<file path="config.mk">
export PLATFORM = asap7
export DESIGN_NAME = rr_sel_arbiter
export DESIGN_NICKNAME = d
export VERILOG_FILES = /design/src/rtl/rr_sel_arbiter.sv
export SDC_FILE = /design/constraint.sdc
export NUM_CORES = 1
export LEC_CHECK = 0
export BUFFER_PORTS_ARGS = -buffer_cell BUFx3_ASAP7_75t_R
export CAP_MARGIN = 40
export CELL_PAD_IN_SITES_DETAIL_PLACEMENT = 1
export CELL_PAD_IN_SITES_GLOBAL_PLACEMENT = 1
export CORE_MARGIN = 3
export CORE_UTILIZATION = 45
export CORNER = BC
export DETAILED_ROUTE_END_ITERATION = 10
export GPL_ROUTABILITY_DRIVEN = 0
export PLACE_DENSITY = 0.95
export REMOVE_ABC_BUFFERS = 1
export SLEW_MARGIN = 20
export SYNTH_ARGS = -nofsm -noshare
export SYNTH_HDL_FRONTEND = slang
export SYNTH_SLANG_ARGS = --single-unit
</file>
<file path="constraint.sdc">
# times in ps, capacitances in fF
create_clock -name clk -period 410 [get_ports clk]
set_clock_uncertainty 10 [all_clocks]
set_input_delay 20.5 -clock clk [delete_from_list [all_inputs] [get_ports clk]]
set_output_delay 20.5 -clock clk [all_outputs]
set_load 3 [all_outputs]
</file>
<file path="src/rtl/rr_sel_arbiter.sv">
// Round-robin arbiter that drives the select of a companion mux and offers the
// muxed word under valid/ready. Optional burst lock: define RR_ARB_LOCK_EN.
module rr_sel_arbiter #(
  parameter int SEL_BITS = 3,
  parameter int WIDTH    = 8
) (
  input  logic                     clk,
  input  logic                     reset,
  input  logic [(1<<SEL_BITS)-1:0] req,
  input  logic                     lock,
  input  logic                     out_ready,
  output logic [SEL_BITS-1:0]      sel,
  output logic [(1<<SEL_BITS)-1:0] grant,
  output logic                     out_valid,
  output logic [(1<<SEL_BITS)-1:0] ack,
  output logic                     state_dbg
);

  localparam int N = 1 << SEL_BITS;

  // Handshake: a word moves when out_valid & out_ready are both high at a
  // rising edge; out_valid never drops without a transfer (except on reset),
  // and out_ready is don't-care while out_valid is low.

  typedef enum logic {
    IDLE  = 1'b0,
    GRANT = 1'b1
  } state_t;

  state_t              state, state_next;
  logic [SEL_BITS-1:0] ptr, ptr_next;
  logic [SEL_BITS-1:0] sel_next;
  logic [SEL_BITS-1:0] winner;
  logic [SEL_BITS-1:0] cand;
  logic                found;
  logic                xfer;

  // Scan from ptr upward; index arithmetic wraps naturally since N = 2**SEL_BITS.
  always_comb begin
    winner = ptr;
    cand   = ptr;
    found  = 1'b0;
    for (int i = 0; i < N; i++) begin
      cand = ptr + SEL_BITS'(i);
      if (!found && req[cand]) begin
        winner = cand;
        found  = 1'b1;
      end
    end
  end

  assign out_valid = (state == GRANT);
  assign grant     = out_valid ? (N'(1) << sel) : '0;
  assign xfer      = out_valid & out_ready;
  assign ack       = grant & {N{xfer}};
  assign state_dbg = state;

  always_comb begin
    state_next = state;
    ptr_next   = ptr;
    sel_next   = sel;
    case (state)
      IDLE: begin
        if (|req) begin
          state_next = GRANT;
          sel_next   = winner;
        end
      end
      GRANT: begin
        if (xfer) begin
`ifdef RR_ARB_LOCK_EN
          if (!lock) begin
            state_next = IDLE;
            ptr_next   = sel + SEL_BITS'(1);
          end
`else
          state_next = IDLE;
          ptr_next   = sel + SEL_BITS'(1);
`endif
        end
      end
      default: state_next = IDLE;
    endcase
  end

`ifndef RR_ARB_LOCK_EN
  logic unused_lock;
  assign unused_lock = lock;
`endif

  always_ff @(posedge clk or posedge reset) begin
    if (reset) begin
      state <= IDLE;
      ptr   <= '0;
      sel   <= '0;
    end else begin
      state <= state_next;
      ptr   <= ptr_next;
      sel   <= sel_next;
    end
  end

  always @(posedge clk) begin
    if (!reset) begin
      assert (SEL_BITS >= 1 && SEL_BITS <= 5 && WIDTH >= 1);
      assert ($onehot0(grant));
      assert ($onehot0(ack));
    end
  end

endmodule
</file>
**After elaboration in Yosys (flattened, before gate mapping)**

Index checks and enable logic that the tools add are counted.

- Logic and storage cells: 74
- Output and inout bits: 21
- Input bits: 12
- Flip-flop bits (word level): 7

- $lt $le $gt $ge: 8
- Bitwise gates (word level): 3
- Add/sub/neg operators: 8
- Reduce and logical (&&, ||, !) cells: 17
- Shift operators: 1
- Multiplexer cells: 34

Operators with widths:

| cell | count |
|---|---|
| $lt 3x4->1 const B | 8 |
| $bmux 1 s3 | 8 |
| $mux 3 | 7 |
| $mux 1 | 17 |
| $add 3x3->3 const B | 4 |
| $and 8x8->8 | 1 |
| $mux 8 | 1 |
| $reduce_or 8->1 | 1 |
| $shl 1x3->8 const A | 1 |
| $logic_and 1x1->1 | 7 |
| $logic_not 1->1 | 7 |
| $add 3x1->3 const B | 2 |
| $add 3x2->3 const B | 2 |
| $reduce_and 2->1 | 2 |
| $pmux 1 s2 | 1 |
| $and 1x1->1 | 1 |
| $not 1->1 | 1 |

**Depth between registers and ports, before layout**

Gate-level depths: netlist of run 1.

- Depth in word-level cells: 24
- Mapped depth: 10
- Mapped depth without buffers: 8

**Worst setup path before layout of run 1**

Ideal clock, no wire load.

- Path kind: reg2reg
- Start: register ptr[0]
- End: register sel[0]
- Clock period less this slack: 269.5 ps
- Path slack: 140.5 ps
- Stages on the path, launching flop included: 10
- Arrival: 244.8 ps
- Buffers on the path: 1
- Required time: 385.3 ps
- Library setup time: 14.7 ps
- Cell sequence: DFFASRHQNx1 BUFx6f NAND2x1 XNOR2x2 NAND3x1 AND4x2 AND4x1 OR4x1 XNOR2x1 OA21x2

- Cells in the longest elaborated chain, start to end: 24
- Elaborated cells between the ends (all ways): 51
- Those cells by class: add/sub: 7; mux: 30; reduce/logical: 14

Ends and longest elaborated chain:

| what | RTL line | source |
|---|---|---|
| from (decl) | 31 | `logic [SEL_BITS-1:0] ptr, ptr_next;` |
| from (signal assigned) | 98 | `ptr <= ptr_next;` |
| branches (longest 23 deep; another with $add 3x1->3) | -- |  |
| $mux 3 (*) | 45 | `if (!found && req[cand]) begin` |
| to (signal assigned) | 99 | `sel <= sel_next;` |
| to (decl) | 12 | `output logic [SEL_BITS-1:0] sel,` |

Every way passes the cells marked *. The select of a mux whose other input is x is not followed.
A chain may end at the register's enable or synchronous reset.

**Worst setup path in the final report of run 1**

Ends and elaborated chain as after synthesis.

==> results.env, run 1 <==
OUTCOME='finished, final reports clean'
CRITICAL_PATH.STARTPOINT_TYPE='flop'
GRT_USE_TOTAL_PCT=3.89
CRITICAL_PATH_TOP_DELAY_CELL='DFFASRHQNx1_ASAP7_75t_R'
NUM_CTS_BUFFERS=3
WORST_SETUP_SLACK_AFTER_PLACEMENT_PS=91.5
PORT_BUFFERS=31
SYNTH-SEQ-AREA-SHARE_PCT=13.1
WORST_SLEW_PIN_SLEW_PS=101
WORSTSKEWPAIRLATENCY_PS=27
DRT_PASS1_ITERATIONS=3
FIN_CRIT_SH_PCT=78.8
R2R_START='ptr[0]'
PREVAILING_POST_SYNTH_REGISTER_CELL='DFFASRHQNx1_ASAP7_75t_R'
R2R_END='sel[0]'
CP_SLOWEST_STAGE_DELAY_PS=82
HOLD_VIOLATIONS=0
DIE_OUTLINE_AREA_UM2=162
SETUP.WORST_PATH.CLASS='reg2reg'
YOSYS.CELL_TYPES.COUNT=38
GRT_SETUP_UNREPAIRED='no'
TIMING.CRITICAL_PATH.CELLS='INVx2 > OA211x2 > OR3x1 > AND4x1 > AND4x1 > OR4x1 > XNOR2x1 > OA21x2'
CRITPATHMAXFANOUT=16
FINAL_ANTENNA_NET_COUNT=0
FINISH.NET_COUNT=220
INITIAL_CORE_UTIL_PCT=49.2
DRT_WL_TOTAL_UM=543
M4_WIRELENGTH_UM=47
WL_PER_CELL_UM=2.15
DIE_X_UM=12.7
NUMCLOCKSINKS=7
SETUP_SLACK_AFTER_LAYOUT_PS=86.8
WL_M3_UM=311
CP_NUM_BUF_INV=1
CTS-ROOT-BUF='BUFx2_ASAP7_75t_R'
DOMINANT_DELAY_CONTRIBUTOR_BY_CELL_FAMILY_ON_THE_CRITICAL_PATH='simple AND/OR/NAND/NOR gates'
ROUTE.DETAILED.VIAS_PER_INST=6.93
ROWS=23
FINAL_LAYOUT_SIZE_SUFFIX_GT1_SHARE_PCT=44.0
YOSYS_REGISTER_BITS=7
RRSETUPSLACK_PS=87
DP.FINAL_HPWL_UM=467
MIN_PATH_TYPE='in2async'
CLOCK_TREE_FROM_TRITONCTS='built'
WL_M2_UM=171
ROUTED-VIA-COUNT=1753
GR-TOTAL-OVERFLOW=0
MAX_BUFFERS_ROOT_TO_SINK=2
FINALSETUPVIOLATIONS=0
YOSYSWARNINGS=1
SYN_AVG_CELL_AREA_UM2=0.117
DRTITER0DRC=37
SYNTH_ASYNC_SR_FLOP_SHARE_PCT=100
FINAL.SETUP.TNS_PS=0
CTS_POST_SETUP_BUFFERS_INSERTED=0
CRITPATHREQUIREDTIME_PS=413
LEAKAGEPOWER_nW=14.7
CORE-AREA_UM2=41.2
RELSLEWSLACK_PCT=68.5
ACHIEVABLE-FREQUENCY_GHz=3.09
ENDPOINT_KIND='flop'
DIEHEIGHT_UM=12.7
CRIT_TOP_CELL='AND4x1_ASAP7_75t_R'
PLACEDINSTANCEAREA_UM2=23.4
TOTAL_POWER_uW=732
TIMING.FINAL.CRIT_PERIOD_PS=323
CP.ARRIVAL_PS=326
FLOW.AREA_GROWTH_FROM_SYNTHESIS_PCT=17.4
VDD_IR_DROP_MAX_mV=7.19
POWER-PER-CELL-AREA_mW_PER_MM2=30700
FIRST_GLOBAL_VIAS=1723
SYN-CELL-AREA_UM2=20.3
GRT_FIRST_PASS_WIRELENGTH_UM=842
SYNTHCELLS=174
NUM_IO_PINS=33
SLEW_VIOLATIONS=0
ANTENNADIODECOUNT=0
MAXCAPVIOLCOUNT=0
DETAIL_ROUTE.DRC_VIOLATIONS=0
CTS_MAX_LEVEL=1
FINISH.INSTANCE_AREA_UM2=23.9
WORST_R2R_PATH_DEPTH=8
CLK_TRANSITION_REPORTED_PATHS_PS=11
FILLERINSTANCES=325
GRT_MAX_DEGREE=31
## cell families (layout without fill, tap and decap cells)
family                 count (synthesis)  in the layout  share of synthesized area (%)
other                                  1              7                          0.215
XOR/XNOR                               9              9                           7.18
AO/OA/AOI/OAI                         43             43                           27.2
flip-flops                             7              7                           13.1
buffers and inverters                 29             56                           10.5
AND/OR/NAND/NOR                       85             85                           41.9
## Yosys cell counts (4+ instances only)
cell                      n  area [um^2]
OR3x1_ASAP7_75t_R        11        0.962
NOR3x1_ASAP7_75t_R        7         1.12
OA21x2_ASAP7_75t_R        5        0.510
DFFASRHQNx1_ASAP7_75t_R   7         2.65
BUFx6f_ASAP7_75t_R        4        0.583
AND3x1_ASAP7_75t_R       13         1.14
NAND2x1_ASAP7_75t_R      15         1.31
XNOR2x2_ASAP7_75t_R       6        0.962
INVx1_ASAP7_75t_R        15        0.656
AOI21x1_ASAP7_75t_R       4        0.467
AND2x2_ASAP7_75t_R       10        0.875
AND4x1_ASAP7_75t_R        9        0.919
OR2x2_ASAP7_75t_R         5        0.437
NOR2x1_ASAP7_75t_R        6        0.525
BUFx2_ASAP7_75t_R         5        0.365
OA211x2_ASAP7_75t_R      15         1.75
## stage by stage
stage                     hold WS [ps]  cells  util [%]
after floorplan                   6.16    169         -
after global placement            18.3    247      56.8
after detailed placement          18.3    247      56.8
after CTS                         1.66    253      57.8
after global routing              2.22    253      57.8
final                             1.71    253      57.8
## power by group
part           total (mW)  switching, mW  internal (mW)
sequential         0.0892         0.0412         0.0480
combinational       0.621          0.320          0.301
clock              0.0219        0.00908         0.0128
total               0.732          0.370          0.362
## worst max-delay path by stage
stage | slack (ps) | cells after the start | start | to
2_1_floorplan | 83 | 8 | ptr[1] | sel[0]
3_3_place_gp | 95 | 8 | ptr[0] | sel[0]
3_5_place_dp | 91 | 8 | ptr[0] | sel[0]
4_1_cts | 90 | 8 | ptr[0] | sel[0]
5_1_grt | 79 | 8 | ptr[0] | sel[0]
6_report | 87 | 8 | ptr[0] | sel[0]
## state kept, by name, indices dropped and copies added, names as in the netlist
| name | flops |
|---|---|
| ptr | 3 |
| sel | 3 |
| out_valid | 1 |
## timing repair
| action | in CTS | in global routing |
|---|---|---|
| endpoints found under the hold margin | 9 | 0 |
| endpoints found under the setup margin | 0 | 0 |
| gates resized for setup | 0 | 0 |
| hold buffers | 2 | 0 |
## worst register-to-register path, delay by kind of cell, from the launching register on
| kind | cells | stage delay [ps] |
|---|---|---|
| AND/OR/NAND/NOR | 4 | 111 |
| AO/OA/AOI/OAI | 2 | 64 |
| buffers and inverters | 1 | 32 |
| XOR/XNOR | 1 | 10 |
| flip-flops | 1 | 82 |
## area by class of cell
cell class                      instances  area (um^2)  share of cell area (%)
Multi-Input combinational cell        137         15.5                    64.9
Inverter                               18        0.831                    3.48
Tie cell                                7        0.306                    1.28
Clock buffer                            4        0.292                    1.22
Timing Repair Buffer                   34         2.95                    12.3
Tap cell                               46         1.34                    5.62
Sequential cell                         7         2.65                    11.1
## routing by layer
layer,share of wire (%),vias to the layer above,global-route usage (%)
M5,2.2,0,0.469
M3,57,81,9.43
M4,8.7,26,1.99
M7,0,-,0
M6,0,0,0
M2,31,953,6.64
M1,-,693,-
## cells in the final DEF, fill, tap and decap left out, drive strengths merged, types with 3 or more instances in the layout
cell type	instances
DFFASRHQN	7
BUF	38
AND3	13
AO21	3
NAND2	15
OA21	5
AND2	10
OR4	3
AND4	10
NOR2	6
INV	18
OAI21	3
TIEHI	7
XNOR2	7
OR3	12
AOI21	4
NOR3	7
AO32	3
OA211	15
OR2	5
Power figures use the tool's default switching activity.
==> inputs of run 2 (changes only) <==
- CORE_UTILIZATION: 45 -> 39
- PLACE_DENSITY: 0.95 -> 0.89
- clock period: 410 -> 260 ps (I/O delays scaled with it)
==> results.env, run 2 (synthesis results as in run 1) <==
OUTCOME='finished with violations'
FAILED_CHECKS='negative setup slack'
ENDPOINT_KIND='flop'
CORE-AREA_UM2=48.5
GLOBALROUTEM4UTIL_PCT=1.90
DRT_PASS1_ITERATIONS=4
FIN_CRIT_SH_PCT=105
MOST_FREQUENT_CELLS_IN_THE_LAYOUT='BUFx3_ASAP7_75t_R, INVx1_ASAP7_75t_R, OA211x2_ASAP7_75t_R'
SLEW_VIOLATIONS=0
GRT.M3_USAGE_PCT=7.88
DRT_WL_TOTAL_UM=590
GRT_USE_TOTAL_PCT=3.76
FLOW.AREA_GROWTH_FROM_SYNTHESIS_PCT=34.0
PLACE_INST=278
GRT_SETUP_UNREPAIRED='yes'
CP_SLOWEST_STAGE_DELAY_PS=54
GRT_MOST_USED_LAYER='M2'
GLOBALROUTEM2UTIL_PCT=7.88
TIMING.FINAL.CRIT_PERIOD_PS=273
CRITICAL_PATH_TOP_DELAY_CELL='DFFASRHQNx1_ASAP7_75t_R'
NUM_CTS_BUFFERS=3
MIN_PATH_TYPE='in2reg'
NUMCLOCKSINKS=7
DRTITER0DRC=42
ROWS=25
CLK_TRANSITION_REPORTED_PATHS_PS=12
FIRST_GLOBAL_VIAS=1792
LEAKAGEPOWER_nW=17.5
MAX_BUFFERS_ROOT_TO_SINK=2
DIE_OUTLINE_AREA_UM2=175
SETUP_SLACK_AFTER_LAYOUT_PS=-13.5
HOLD_VIOLATIONS=0
POST_LAYOUT_NONFILLER_INSTANCES=292
TIMING.CRITICAL_PATH.CELLS='BUFx3 > NAND2x1 > OA211x2 > OR3x1 > AND4x2 > BUFx3 > AND3x1 > OR4x1 > XNOR2x1 > OA21x2'
WL_PER_CELL_UM=2.02
AREA.SEQUENTIAL_UM2=2.65
MAXCAPVIOLCOUNT=0
DIEHEIGHT_UM=13.2
VDD_IR_DROP_MAX_mV=7.48
ROUTE.DETAILED.VIAS_PER_INST=6.65
GR-TOTAL-OVERFLOW=0
SETUP.WORST_PATH.CLASS='reg2reg'
FINALSETUPVIOLATIONS=3
CRITICAL_PATH.STARTPOINT_TYPE='flop'
ROUTED-VIA-COUNT=1942
WORST_SLEW_PIN_SLEW_PS=69.3
GRT_MAX_DEGREE=23
FINAL_ANTENNA_NET_COUNT=0
POWER-PER-CELL-AREA_mW_PER_MM2=50000
DIE_X_UM=13.2
DP.FINAL_HPWL_UM=490
FINISH.NET_COUNT=255
WORSTSKEWPAIRLATENCY_PS=28
CRITPATHMAXFANOUT=5
FILLERINSTANCES=403
RELSLEWSLACK_PCT=78.3
ACHIEVABLE-FREQUENCY_GHz=3.66
CTS-ROOT-BUF='BUFx2_ASAP7_75t_R'
FINAL.SETUP.TNS_PS=-37.3
INITIAL_CORE_UTIL_PCT=41.9
WORST_SETUP_SLACK_AFTER_PLACEMENT_PS=-11.6
NUM_IO_PINS=33
DETAIL_ROUTE.DRC_VIOLATIONS=0
TIMING.HOLD.WS_PS=2.70
CRITPATHREQUIREDTIME_PS=265
MOST_FREQUENT_STANDARD_CELL_IN_THE_LAYOUT_EXCLUDING_FILL_AND_TAP_CELLS='BUFx3_ASAP7_75t_R'
MULTI_INPUT_COMB_AREA_UM2=15.6
CTS_MAX_LEVEL=1
CLOCK_TREE_FROM_TRITONCTS='built'
PORT_BUFFERS=31
ANTENNADIODECOUNT=0
FINAL_LAYOUT_SIZE_SUFFIX_GT1_SHARE_PCT=53.7
GRT_FIRST_PASS_WIRELENGTH_UM=881
TOTAL_POWER_mW=1.36
CP.ARRIVAL_PS=278
CRIT_TOP_CELL='BUFx3_ASAP7_75t_R'
## run 2: changes by cell type in the layout (fill, tap and decap cells not counted)
cell / change
AND4x1_ASAP7_75t_R: -2
NAND2x2_ASAP7_75t_R: +1
BUFx2_ASAP7_75t_R: +2
OR3x1_ASAP7_75t_R: -1
NAND2x1_ASAP7_75t_R: -1
OR3x2_ASAP7_75t_R: +1
BUFx3_ASAP7_75t_R: +31
AND4x2_ASAP7_75t_R: +2
BUFx6f_ASAP7_75t_R: +2
## run 2: report_power, final
group / total [mW] / internal, mW / switching [mW]
Combinational: 1.20 / 0.635 / 0.570
Sequential: 0.121 / 0.0756 / 0.0457
Clock: 0.0366 / 0.0203 / 0.0163
Total: 1.36 / 0.730 / 0.632
## run 2: critical path, delay by kind of cell (launching register included)
family | cells | cell delay (ps)
xor gates and xnor gates | 1 | 16
AOI/OAI and AO/OA | 2 | 40
DFF | 1 | 54
buffers and inverters | 2 | 44
and+or+nand+nor | 5 | 92
## run 2: per-layer routing
layer	vias to the layer above	wire length, um
M2	1057	217
M1	762	-
M7	-	0
M4	23	61
M5	0	8
M6	0	0
M3	100	303
## run 2: final timing paths
path,slack (ps),cells past startpoint,end,from
min in group asynchronous,6,4,sel[1],reset
min,3,3,ptr[0],out_ready
max reg2reg,-13,10,sel[0],ptr[1]
min reg2reg,38,1,out_valid,out_valid
max in group asynchronous,224,4,out_valid,reset
max,-13,10,sel[0],ptr[1]
## run 2: timing repair
action | in CTS | in global routing
hold buffers | 4 | 0
setup buffers | 0 | 5
endpoints found under the hold margin | 9 | 0
endpoints found under the setup margin | 3 | 3
pin swaps | 0 | 7
cloned | 0 | 2
resized for setup | 1 | 5
## run 2: final cells by class
type	instances	share of cell area (%)
tie	7	1.12
clock buffer	4	1.07
timing repair buffer	69	22.4
tap	50	5.36
multi-input combinational	137	57.3
sequential	7	9.75
inverter	18	3.05
## run 2: through the flow
step	area (um^2)	util [%]
6_report	27.2	56.2
5_1_grt	27.2	56.2
4_1_cts	26.6	54.9
3_5_place_dp	26.0	53.7
3_3_place_gp	26.0	53.7
2_1_floorplan	19.3	-
==> inputs of run 3 (changes only) <==
- ABC_AREA: unset -> 1
- CORE_UTILIZATION: 39 -> 38
- PLACE_DENSITY: 0.89 -> 0.88
==> results.env, run 3 <==
HOLD_VIOLATIONS=0
GR-TOTAL-OVERFLOW=0
RELSLEWSLACK_PCT=82.4
FINAL_ANTENNA_NET_COUNT=0
CTS-ROOT-BUF='BUFx2_ASAP7_75t_R'
POST_LAYOUT_NONFILLER_INSTANCES=330
SYNTH-SEQ-AREA-SHARE_PCT=13.0
YOSYSMOSTFREQUENTCELL='NAND2x1_ASAP7_75t_R'
DP.FINAL_HPWL_UM=526
CRITICAL_PATH.STARTPOINT_TYPE='flop'
NUM_IO_PINS=33
GRT_USE_TOTAL_PCT=4.26
ANTENNADIODECOUNT=0
DRT_PASS1_ITERATIONS=4
DRTITER0DRC=30
PLACEDINSTANCEAREA_UM2=28.0
YOSYS_REGISTER_BITS=7
DIE_X_UM=13.3
GRT_MAX_DEGREE=10
CLOCK_TREE_FROM_TRITONCTS='built'
SYNTH_ASYNC_SR_FLOP_SHARE_PCT=100
SYNTH_TOP_CELLS_BY_AREA='NAND2x1_ASAP7_75t_R, DFFASRHQNx1_ASAP7_75t_R, OAI21x1_ASAP7_75t_R'
SETUP_SLACK_AFTER_LAYOUT_PS=-21.8
GRT_SETUP_UNREPAIRED='yes'
CTS_MAX_LEVEL=1
MOST_FREQUENT_CELLS_IN_THE_LAYOUT='BUFx3_ASAP7_75t_R, NAND2x1_ASAP7_75t_R, INVx1_ASAP7_75t_R'
GLOBALROUTEM2UTIL_PCT=7.75
FINISH.INSTANCE_AREA_UM2=29.7
ROUTE.DETAILED.VIAS_PER_INST=5.91
SETUP.WORST_PATH.CLASS='reg2reg'
MOST_FREQUENT_STANDARD_CELL_IN_THE_LAYOUT_EXCLUDING_FILL_AND_TAP_CELLS='BUFx3_ASAP7_75t_R'
TIMING.FINAL.CRIT_PERIOD_PS=282
DRT_WL_TOTAL_UM=636
MAX_BUFFERS_ROOT_TO_SINK=2
CP.ARRIVAL_PS=287
FINISH.NET_COUNT=291
YOSYSWARNINGS=1
PORT_BUFFERS=31
MAXCAPVIOLCOUNT=0
CLK_TRANSITION_REPORTED_PATHS_PS=12
SYN-CELL-AREA_UM2=20.4
ROUTED-VIA-COUNT=1951
INITIAL_CORE_UTIL_PCT=39.9
GRT.M3_USAGE_PCT=10.1
YOSYS.CELL_TYPES.COUNT=27
NETLIST_TOP_CELLS_COUNT='NAND2x1_ASAP7_75t_R, INVx1_ASAP7_75t_R, NOR2x1_ASAP7_75t_R, OAI21x1_ASAP7_75t_R, AOI21x1_ASAP7_75t_R'
FIN_CRIT_SH_PCT=108
SYNTHCELLS=193
WORSTSKEWPAIRLATENCY_PS=29
ACHIEVABLE-FREQUENCY_GHz=3.55
WORST_SLEW_PIN_SLEW_PS=56.2
GLOBALROUTEM4UTIL_PCT=0.842
MIN_PATH_TYPE='in2async'
FIRST_GLOBAL_VIAS=1915
DIEHEIGHT_UM=13.3
SYN_AVG_CELL_AREA_UM2=0.106
ENDPOINT_KIND='flop'
OUTCOME='finished with violations'
FINAL_LAYOUT_SIZE_SUFFIX_GT1_SHARE_PCT=45.0
CRITPATHMAXFANOUT=6
WL_PER_CELL_UM=1.93
DIE_OUTLINE_AREA_UM2=178
DETAIL_ROUTE.DRC_VIOLATIONS=0
FINAL.SETUP.TNS_PS=-63.9
R2R_START='ptr[0]'
NUMCLOCKSINKS=7
CRITPATHREQUIREDTIME_PS=266
SLEW_VIOLATIONS=0
FINALSETUPVIOLATIONS=3
FLOW.AREA_GROWTH_FROM_SYNTHESIS_PCT=45.3
GRT_MOST_USED_LAYER='M3'
SYNTHDOMINANTAREACELLTYPE='NAND2x1_ASAP7_75t_R'
WORST_SETUP_SLACK_AFTER_PLACEMENT_PS=-18.3
NUM_CTS_BUFFERS=3
ROWS=26
CRITICAL_PATH_STARTPOINT='ptr[0]'
PREVAILING_POST_SYNTH_REGISTER_CELL='DFFASRHQNx1_ASAP7_75t_R'
FAILED_CHECKS='negative setup slack'
SYNTH.TOP_CELL.AREA_SHARE_PCT=13.3
CORE-AREA_UM2=51.2
PLACE_INST=315
GRT_FIRST_PASS_WIRELENGTH_UM=972
run 3: metal layers:
| layer | vias up | wire length, um |
|---|---|---|
| M1 | 777 | - |
| M2 | 1053 | 204 |
| M3 | 85 | 364 |
| M4 | 36 | 39 |
| M5 | 0 | 27 |
| M6 | 0 | 0 |
| M7 | - | 0 |
run 3: through the flow:
stage | utilization (%) | hold WS [ps]
final | 58.0 | 6.15
after global routing | 58.0 | 5.94
after CTS | 57.5 | 5.42
after detailed placement | 54.8 | 10.6
after global placement | 54.8 | 10.7
after floorplan | - | 0.443
run 3: path summary, 6_finish.rpt:
path / end / slack, ps / cells past startpoint
max: sel[0] / -22 / 11
min: sel[1] / 6 / 4
max reg2reg: sel[0] / -22 / 11
min reg2reg: ptr[0] / 58 / 2
max in group asynchronous: ptr[1] / 224 / 4
min in group clk: out_valid / 11 / 4
run 3: critical path, cell delays in order (launching register included):
cell and delay (ps):
DFFASRHQNx1_ASAP7_75t_R 47, BUFx3_ASAP7_75t_R 19, XOR2x2_ASAP7_75t_R 36, BUFx3_ASAP7_75t_R 19
AO21x2_ASAP7_75t_R 17, NAND2x1_ASAP7_75t_R 10, NAND2x1_ASAP7_75t_R 19, NOR3x2_ASAP7_75t_R 27
NAND3x2_ASAP7_75t_R 27, NAND2x2_ASAP7_75t_R 10, AND2x4_ASAP7_75t_R 15, OAI21x1_ASAP7_75t_R 8
run 3: what timing repair did:
| action | CTS | global route |
|---|---|---|
| setup endpoints to repair | 3 | 3 |
| gates cloned | 0 | 0 |
| pin swaps | 12 | 9 |
| hold buffers | 3 | 0 |
| setup buffers | 6 | 2 |
| gates resized for setup | 7 | 1 |
| endpoints found under the hold margin | 8 | 0 |
run 3: area by class of cell:
cell class	instances	area [um^2]
clock buffers	4	0.292
multi-input cells	148	16.0
flip-flops and latches	7	2.65
well taps	52	1.52
tie cells	7	0.306
inverters	29	1.33
repair buffers	83	7.57
fillers	432	21.5
run 3: cell families after synthesis:
family	Yosys count	synth area share, %
buffers and inverters	37	10.2
AOI/OAI and AO/OA	50	27.6
DFF	7	13.0
xor gates and xnor gates	4	3.14
and+or+nand+nor	94	45.9
other	1	0.214
Power of run 3 is left out: the tool's default activity adds up to more than one toggle a clock period on the data nets, which glitch-free logic cannot reach.
